[src/rtl/joint_rcservo_multi.sv]
// N-channel RC-servo joint: per-channel rate integrator with symmetric clamp and frame-latched PWM.
// Define JOINT_RCSERVO_STAGGER_EN to start channel i's pulse at i*STAGGER_STEP instead of 0.
module joint_rcservo_multi #(
  parameter int NUM_CH       = 4,
  parameter int SERVO_FREQ   = 480000,
  parameter int SERVO_CENTER = 72000,
  parameter int SERVO_MINMAX = 72000,
  parameter int POS_SHIFT    = 8,
  parameter int STAGGER_STEP = 8000
) (
  input  logic                  clk,
  input  logic                  rst,
  input  logic [NUM_CH-1:0]     enable,
  input  logic [32*NUM_CH-1:0]  jointFreqCmd,
  output logic [32*NUM_CH-1:0]  jointFeedback,
  output logic [NUM_CH-1:0]     PWM,
  output logic [NUM_CH-1:0]     limit
);

`ifdef JOINT_RCSERVO_STAGGER_EN
  localparam bit StaggerEn = 1'b1;
`else
  localparam bit StaggerEn = 1'b0;
`endif

  localparam logic [31:0]        FreqLast = 32'(SERVO_FREQ - 1);
  localparam logic [31:0]        Center   = 32'(SERVO_CENTER);
  localparam logic signed [63:0] MinMax   = 64'(SERVO_MINMAX);

  logic [31:0] fcnt_q, fcnt_d;

  always_comb begin
    fcnt_d = (fcnt_q >= FreqLast) ? 32'd0 : fcnt_q + 32'd1;
  end

  always_ff @(posedge clk or posedge rst) begin
    if (rst) fcnt_q <= 32'd0;
    else     fcnt_q <= fcnt_d;
  end

  for (genvar g = 0; g < NUM_CH; g++) begin : gen_ch
    localparam logic [31:0] Start = StaggerEn ? 32'(g * STAGGER_STEP) : 32'd0;

    logic [31:0]        cmd, mag, posScaled;
    logic               cmdPos, cmdNeg, incOk, decOk, due;
    logic signed [63:0] posExt;
    logic [31:0]        rate_q, rate_d;
    logic signed [31:0] pos_q, pos_d;
    logic [31:0]        width_q, width_d;
    logic               armed_q, armed_d;
    logic               pwm_q, pwm_d;
    logic               lim_q, lim_d;

    assign cmd       = jointFreqCmd[32*g +: 32];
    assign cmdNeg    = cmd[31];
    assign cmdPos    = !cmd[31] && (cmd != 32'd0);
    assign mag       = cmdNeg ? (~cmd + 32'd1) : cmd;
    assign due       = rate_q >= (mag - 32'd1);
    assign posScaled = pos_q << POS_SHIFT;

    // Clamp test done in 64 bits so extreme positions can never wrap.
    assign posExt = {{32{pos_q[31]}}, pos_q};
    assign incOk  = ((posExt + 64'sd1) <<< POS_SHIFT) <= MinMax;
    assign decOk  = ((posExt - 64'sd1) <<< POS_SHIFT) >= -MinMax;

    always_comb begin
      rate_d = rate_q;
      pos_d  = pos_q;
      if (!enable[g]) begin
        rate_d = 32'd0;
      end else if (cmd != 32'd0) begin
        if (due) begin
          rate_d = 32'd0;
          if (cmdPos && incOk)      pos_d = pos_q + 32'sd1;
          else if (cmdNeg && decOk) pos_d = pos_q - 32'sd1;
        end else begin
          rate_d = rate_q + 32'd1;
        end
      end
    end

    // A channel only drives a pulse if it was enabled at its frame start and has stayed enabled.
    always_comb begin
      lim_d   = enable[g] && ((cmdPos && !incOk) || (cmdNeg && !decOk));
      width_d = (fcnt_q == Start) ? Center + posScaled : width_q;
      armed_d = enable[g] && (armed_q || (fcnt_q == Start));
      pwm_d   = armed_d && (fcnt_q >= Start) && ((fcnt_q - Start) < width_q);
    end

    always_ff @(posedge clk or posedge rst) begin
      if (rst) begin
        rate_q  <= 32'd0;
        pos_q   <= 32'sd0;
        width_q <= Center;
        armed_q <= 1'b0;
        pwm_q   <= 1'b0;
        lim_q   <= 1'b0;
      end else begin
        rate_q  <= rate_d;
        pos_q   <= pos_d;
        width_q <= width_d;
        armed_q <= armed_d;
        pwm_q   <= pwm_d;
        lim_q   <= lim_d;
      end
    end

    assign jointFeedback[32*g +: 32] = pos_q;
    assign PWM[g]   = pwm_q;
    assign limit[g] = lim_q;
  end

endmodule

[config.mk]
export PLATFORM = ihp-sg13g2
export DESIGN_NAME = joint_rcservo_multi
export DESIGN_NICKNAME = d
export VERILOG_FILES = /design/src/rtl/joint_rcservo_multi.sv
export SDC_FILE = /design/constraint.sdc
export NUM_CORES = 2
export LEC_CHECK = 0
export BUFFER_PORTS_ARGS = -buffer_cell sg13g2_buf_2
export CORE_MARGIN = 30
export CORE_UTILIZATION = 60
export CTS_BUF_LIST = sg13g2_buf_2
export CTS_CLUSTER_SIZE = 4
export DETAILED_ROUTE_END_ITERATION = 6
export GPL_TIMING_DRIVEN = 0
export HOLD_SLACK_MARGIN = 0.06
export MAX_ROUTING_LAYER = Metal4
export PLACE_DENSITY = 0.9
export SKIP_LAST_GASP = 1
export SYNTH_ARGS = -nofsm -noshare
export SYNTH_HDL_FRONTEND = slang
export SYNTH_SLANG_ARGS = --single-unit
[constraint.sdc]
create_clock -name clk -period 18.6 [get_ports clk]
set_clock_uncertainty 0.15 [all_clocks]
set_input_delay 4.65 -clock clk [delete_from_list [all_inputs] [get_ports clk]]
set_output_delay 4.65 -clock clk [all_outputs]
set_load 0.005 [all_outputs]
Yosys cells after proc, flatten, opt, wreduce, memory -nomap -nowiden --
Cells that the tools add are included.
Word-level totals: input port bits 134, ROM bits 0, logic and storage cells 173, output and inout port bits 136, RAM bits 0, bits in latches 0, memories 0, register bits 428
Operators by class: reduce and logical (&&, ||, !) cells 65, add/subtract/negate cells 33, multipliers 0, order comparisons 17, divide/modulo/power cells 0, shift-type cells 0, bitwise gates (word level) 4, equal/unequal tests 4, mux-type cells 25
Operators with widths (number):
- $mux W32 | 25
- $add A32 B1 Y32 const B | 9
- $ge A41 B18 Y1 const B | 4
- $le A41 B18 Y1 const B | 4
- $add A32 B2 Y33 const B | 4
- $sub A32 B2 Y33 const B | 4
- $add A17 B32 Y32 const A | 4
- $add A32 B2 Y32 const B | 4
- $ge A32 B32 Y1 | 4
- $lt A32 B32 Y1 | 4
- $not A32 Y32 | 4
- $reduce_bool A32 Y1 | 4
- $sub A32 B1 Y32 const B | 4
- $sub A32 B2 Y32 const B | 4
- $ge A32 B19 Y1 const B | 1
- $logic_and A1 B1 Y1 | 32
- $logic_not A32 Y1 | 1
- $reduce_and A4 Y1 | 4
- $logic_not A1 Y1 | 12
- $logic_or A1 B1 Y1 | 8
- $ne A2 B1 Y1 const B | 4
- $reduce_bool A2 Y1 | 4

Depth between registers and ports, before layout --
word-level depth 8, depth in mapped cells 21, mapped depth without buffers 12

Worst setup path after synthesis --
OpenSTA, ideal clock, no wires.
path type input port to flip-flop, from in jointFreqCmd[2], to reg gen_ch[0].rate_q[11], path slack 11324 ps, stages 19, data arrival time 6998 ps, required time 18322 ps, setup time 128 ps, buffers on the path 7, cells stage by stage buf_4 > or4_1 > buf_4 > or4_1 > buf_4 > nor4_2 > buf_4 > mux2_1 > or4_1 > a221oi_1 > and4_1 > a221oi_1 > or4_1 > o21ai_1 > buf_4 > a21oi_1 > buf_4 > buf_8 > nor3_2
On the way: cells in the longest elaborated chain, start to end 8, elaborated cells on any way between the ends 10, classes of those cells add/sub: 2; order compare: 1; eq/ne: 1; mux: 4; bitwise: 1; reduce/logical: 1
RTL lines:
- start, declared | RTL line 14 | input logic [32*NUM_CH-1:0] jointFreqCmd,
- $not A32 Y32 | RTL line 57 | assign mag = cmdNeg ? (~cmd + 32'd1) : cmd;
- $add A32 B1 Y32 | RTL line 57
- $mux W32 | RTL line 57
- $sub A32 B1 Y32 | RTL line 58 | assign due = rate_q >= (mag - 32'd1);
- $ge A32 B32 Y1 | RTL line 58
- $mux W32 | RTL line 72 | if (due) begin
- $mux W32 | RTL line 71 | end else if (cmd != 32'd0) begin
- $mux W32 | RTL line 69 | if (!enable[g]) begin
- end signal, assigned | RTL line 99 | rate_q <= rate_d;
- end, declared | RTL line 47 | logic [31:0] rate_q, rate_d;
Several ways; a longest one is shown, not always the timed one. The select of a mux whose other input is x is not followed. A chain may end at the register's enable or synchronous reset.

Worst setup path in the final report --
from in jointFreqCmd[95], to reg gen_ch[2].rate_q[15]
On the way: cells in the longest elaborated chain, start to end 8, elaborated cells on any way between the ends 10, classes of those cells add/sub: 2; order compare: 1; eq/ne: 1; mux: 4; bitwise: 1; reduce/logical: 1
RTL lines (RTL line):
- $not A32 Y32 | 57
- $add A32 B1 Y32 | 57
- $mux W32 | 57
- $sub A32 B1 Y32 | 58
- $ge A32 B32 Y1 | 58
- $mux W32 | 72
- $mux W32 | 71
- $mux W32 | 69
- end signal, assigned | 99
- end, declared | 47
Several ways; a longest one is shown, not always the timed one. The select of a mux whose other input is x is not followed.

==> impl_metrics.prom <==
# TYPE chip_impl_metric gauge
chip_impl_metric{name="rows",unit=""} 86
chip_impl_metric{name="grt_overflow_total",unit=""} 0
chip_impl_metric{name="yosysSeqAreaShare",unit=""} 0.290
chip_impl_info{name="grt_setup_unrepaired",value="false"} 1
chip_impl_metric{name="final.min_clock_period",unit="ns"} 8.00
chip_impl_metric{name="timing.slew.headroom",unit=""} 0.807
chip_impl_metric{name="detailroute.via_count",unit=""} 39428
chip_impl_metric{name="worst_ir_drop_vdd",unit="mV"} 1.01
chip_impl_metric{name="cts-htree-levels",unit=""} 4
chip_impl_metric{name="half_perimeter_wire_length_after_detailed_placement",unit="um"} 132000
chip_impl_metric{name="clk_transition_reported_paths",unit="ns"} 0.05
chip_impl_metric{name="fin_area",unit="sq mm"} 0.0699
chip_impl_metric{name="worst_reg2reg_path_depth",unit=""} 21
chip_impl_metric{name="period_share",unit=""} 0.430
chip_impl_metric{name="synth_fp_nets",unit=""} 5181
chip_impl_metric{name="syn_area_cell",unit="sq um"} 12.8
chip_impl_metric{name="final_hold_viol_count",unit=""} 0
chip_impl_metric{name="area_taken_by_multi_input_logic_gates",unit="sq mm"} 0.0374
chip_impl_metric{name="grt_antenna_before_repair",unit=""} 1
chip_impl_metric{name="postPlaceCellArea",unit="sq mm"} 0.0686
chip_impl_metric{name="ys.warnings.count",unit=""} 1
chip_impl_metric{name="avgViaCountPerCell",unit=""} 6.91
chip_impl_metric{name="regArea",unit="sq mm"} 0.0188
chip_impl_metric{name="crit_arrival",unit="ns"} 8.33
chip_impl_metric{name="clockBufferDepth",unit=""} 3
chip_impl_metric{name="actual_slew_at_the_worst_max_slew_pin",unit="ns"} 0.484
chip_impl_metric{name="grt_start_max_net_pins",unit=""} 17
chip_impl_metric{name="p_leak",unit="nW"} 2620
chip_impl_metric{name="timing.final.setup_violations",unit=""} 0
chip_impl_metric{name="nFillCells",unit=""} 5626
chip_impl_metric{name="post-route-drc-count",unit=""} 0
chip_impl_info{name="critical_path_type",value="in -> reg"} 1
chip_impl_metric{name="drtIter0Drc",unit=""} 3403
chip_impl_metric{name="max_cap_violations",unit=""} 0
chip_impl_info{name="hold_start",value="gen_ch[2].width_q[30]$_DFFE_PP0P_"} 1
chip_impl_metric{name="numCtsBuffers",unit=""} 119
chip_impl_info{name="worst_r2r_startpoint",value="gen_ch[3].pos_q[5]$_DFFE_PP0P_"} 1
chip_impl_metric{name="postCtsSetupBuffers",unit=""} 0
chip_impl_metric{name="maxSlewViolCount",unit=""} 0
chip_impl_metric{name="floorplan.die.width",unit="um"} 388
chip_impl_metric{name="floorplan.die_area",unit="sq mm"} 0.151
chip_impl_info{name="root_buffer",value="buf_2"} 1
chip_impl_info{name="run_status",value="complete, but fails checks"} 1
chip_impl_metric{name="well_tap_count",unit=""} 0
chip_impl_metric{name="clk-insertion-delay-late",unit="ns"} 0.67
chip_impl_info{name="crit-reg2reg-capture",value="gen_ch[3].pos_q[11]$_DFFE_PP0P_"} 1
chip_impl_metric{name="grt_pass1_vias",unit=""} 37125
chip_impl_metric{name="chipHeight",unit="um"} 388
chip_impl_info{name="critical_path.startpoint_type",value="input pin"} 1
chip_impl_metric{name="post_synth_num_cell_types",unit=""} 38
chip_impl_metric{name="initial_utilization",unit=""} 0.607
chip_impl_metric{name="fanout_violations",unit=""} 1
chip_impl_metric{name="syn-cell-area",unit="sq mm"} 0.0647
chip_impl_metric{name="timing.fmax",unit="MHz"} 125
chip_impl_info{name="hold_path_end",value="gen_ch[2].width_q[30]$_DFFE_PP0P_"} 1
chip_impl_metric{name="grt_pass1_wl",unit="um"} 252000
chip_impl_info{name="tritoncts",value="done"} 1
chip_impl_metric{name="antenna_violating_nets_post_route",unit=""} 0
chip_impl_metric{name="place.port_buffers",unit=""} 158
chip_impl_metric{name="gpl_wtd_cong",unit=""} 0.682
chip_impl_metric{name="fp.coreArea",unit="sq mm"} 0.107
chip_impl_metric{name="power_density",unit="mW/mm^2"} 24.7
chip_impl_metric{name="synthCells",unit=""} 5047
chip_impl_metric{name="setup_tns",unit="ns"} 0
chip_impl_info{name="kind_of_end_point_of_the_critical_path",value="flip-flop"} 1
chip_impl_metric{name="syn2layout_area_growth",unit="%"} 8.16
chip_impl_metric{name="reg2reg_setup_slack",unit="ns"} 15.07
chip_impl_metric{name="cp.required",unit="ns"} 18.93
chip_impl_metric{name="drtPass1Iterations",unit=""} 6
chip_impl_metric{name="drt-wirelength-per-cell",unit="um"} 28.7
chip_impl_metric{name="routed_wl",unit="um"} 164000
chip_impl_info{name="main_synth_ff_type",value="dfrbpq_1"} 1
chip_impl_metric{name="grt.total_usage",unit=""} 0.190
chip_impl_metric{name="layout.nets",unit=""} 5809
chip_impl_info{name="min-delay-path-class",value="reg -> reg"} 1
chip_impl_metric{name="post_route_cells_drive_above_1_share",unit=""} 0.121
chip_impl_info{name="violations",value="max-fanout violations"} 1
chip_impl_metric{name="min_path_cells",unit=""} 2
chip_impl_metric{name="postSynthRegisterBits",unit=""} 383
chip_impl_metric{name="clock_sinks",unit=""} 383
chip_impl_metric{name="cts_hold_buf",unit=""} 0
chip_impl_metric{name="post_cts_resized",unit=""} 0
chip_impl_metric{name="io-pin-count",unit=""} 270
chip_impl_metric{name="critical_path.max_fanout",unit=""} 8
## synthesized netlist by cell type (all sizes together), types with 62 or more instances
| library cell | instances | area share |
|---|---|---|
| buf | 784 | 0.11 |
| nand2 | 452 | 0.051 |
| o21ai | 422 | 0.059 |
| dfrbpq | 383 | 0.29 |
| nor2 | 340 | 0.038 |
| nor3 | 310 | 0.048 |
| nand3 | 287 | 0.040 |
| a21oi | 259 | 0.038 |
| inv | 232 | 0.020 |
| xnor2 | 209 | 0.047 |
| nor4 | 153 | 0.030 |
| nand4 | 150 | 0.025 |
| xor2 | 123 | 0.028 |
| a221oi | 116 | 0.026 |
| and2 | 112 | 0.016 |
| a22oi | 106 | 0.018 |
| nand2b | 100 | 0.014 |
| nor2b | 75 | 0.011 |
| or2 | 68 | 0.0095 |
| a21o | 62 | 0.012 |
## worst max path at each step
stage	from	to	slack, ns	cells past startpoint
floorplan	rst	fcnt_q[0]$_DFF_PP0_	7.15	1
global route	jointFreqCmd[95]	gen_ch[2].rate_q[15]$_DFFE_PP0P_	10.57	23
global placement	rst	gen_ch[3].rate_q[10]$_DFFE_PP0P_	4.38	2
detailed placement	jointFreqCmd[95]	gen_ch[2].rate_q[8]$_DFFE_PP0P_	10.06	23
finish	jointFreqCmd[95]	gen_ch[2].rate_q[15]$_DFFE_PP0P_	10.60	23
CTS	jointFreqCmd[95]	gen_ch[2].rate_q[15]$_DFFE_PP0P_	10.75	23
## where the power goes
| part | internal, mW | total, mW | switching [mW] |
|---|---|---|---|
| registers | 1.11 | 1.11 | 0.00528 |
| logic | 0.0941 | 0.250 | 0.156 |
| clock network | 0.138 | 0.363 | 0.223 |
| total | 1.34 | 1.73 | 0.384 |
## critical path: stages
cell      delay, ns
buf_1          0.11
buf_2          0.12
buf_1          0.22
buf_2          0.18
buf_1          0.24
buf_2          0.16
buf_1          0.22
buf_2          0.17
buf_1          0.22
o21ai_1        0.11
a221oi_1       0.21
nand2_1        0.10
a221oi_1       0.18
o21ai_1        0.14
a21oi_1        0.14
o21ai_1        0.11
buf_4          0.11
o21ai_1        0.14
buf_8          0.11
buf_1          0.23
buf_8          0.14
buf_1          0.22
a21oi_2        0.10
## cell usage in the layout (no fill, tap or decap), drive strengths merged, types with 61 or more instances in the layout
cell type,Yosys,routed
or2,68,68
nand2,452,452
nor2b,75,75
dfrbpq,383,383
inv,232,256
a221oi,116,116
xnor2,209,209
a21oi,259,259
nor4,153,153
nand3,287,287
buf,784,1420
o21ai,422,422
nor3,310,310
a22oi,106,106
mux2,61,61
and2,112,112
a21o,62,62
nor2,340,340
nand2b,100,100
nand4,150,150
xor2,123,123
## logic make-up after synthesis
group	synth area share
AND/OR/NAND/NOR	0.334
XOR/XNOR	0.0745
buffers and inverters	0.131
AO/OA/AOI/OAI	0.154
multiplexers	0.0171
flip-flops	0.290
## metrics by stage
step	power, mW	cells	util	hold WS [ns]	worst slack, ns
finish	1.73	5708	0.656	0.140	10.60
floorplan	1.32	5047	-	0.110	7.15
global route	1.78	5708	0.656	0.151	10.57
CTS	1.72	5707	0.656	0.140	10.75
detailed placement	1.37	5554	0.644	0.127	10.06
global placement	1.38	5205	0.620	0.121	4.38
## routing by layer
metal	global-route usage	up-vias	wire (um)
Metal3	0.218	2526	72900
Metal5	-	-	0
Metal2	0.331	18035	75100
Metal4	0.0142	0	16200
Metal1	-	18867	-
## cell type report
class	instances	area share
clock buffer	129	0.0167
timing repair buffer	507	0.0567
buffer	784	0.103
inverter	232	0.0181
multi-input combinational	3648	0.535
sequential	383	0.268
clock inverter	24	0.00189
antenna	1	0.0000778
## flip-flops by register name (all words and copies together) (netlist names)
| register | cells |
|---|---|
| gen_ch.armed_q | 4 |
| gen_ch.width_q | 96 |
| gen_ch.pos_q | 128 |
| gen_ch.pwm_q | 4 |
| fcnt_q | 19 |
| gen_ch.lim_q | 4 |
| gen_ch.rate_q | 128 |
(Power assumes the default switching activity.)
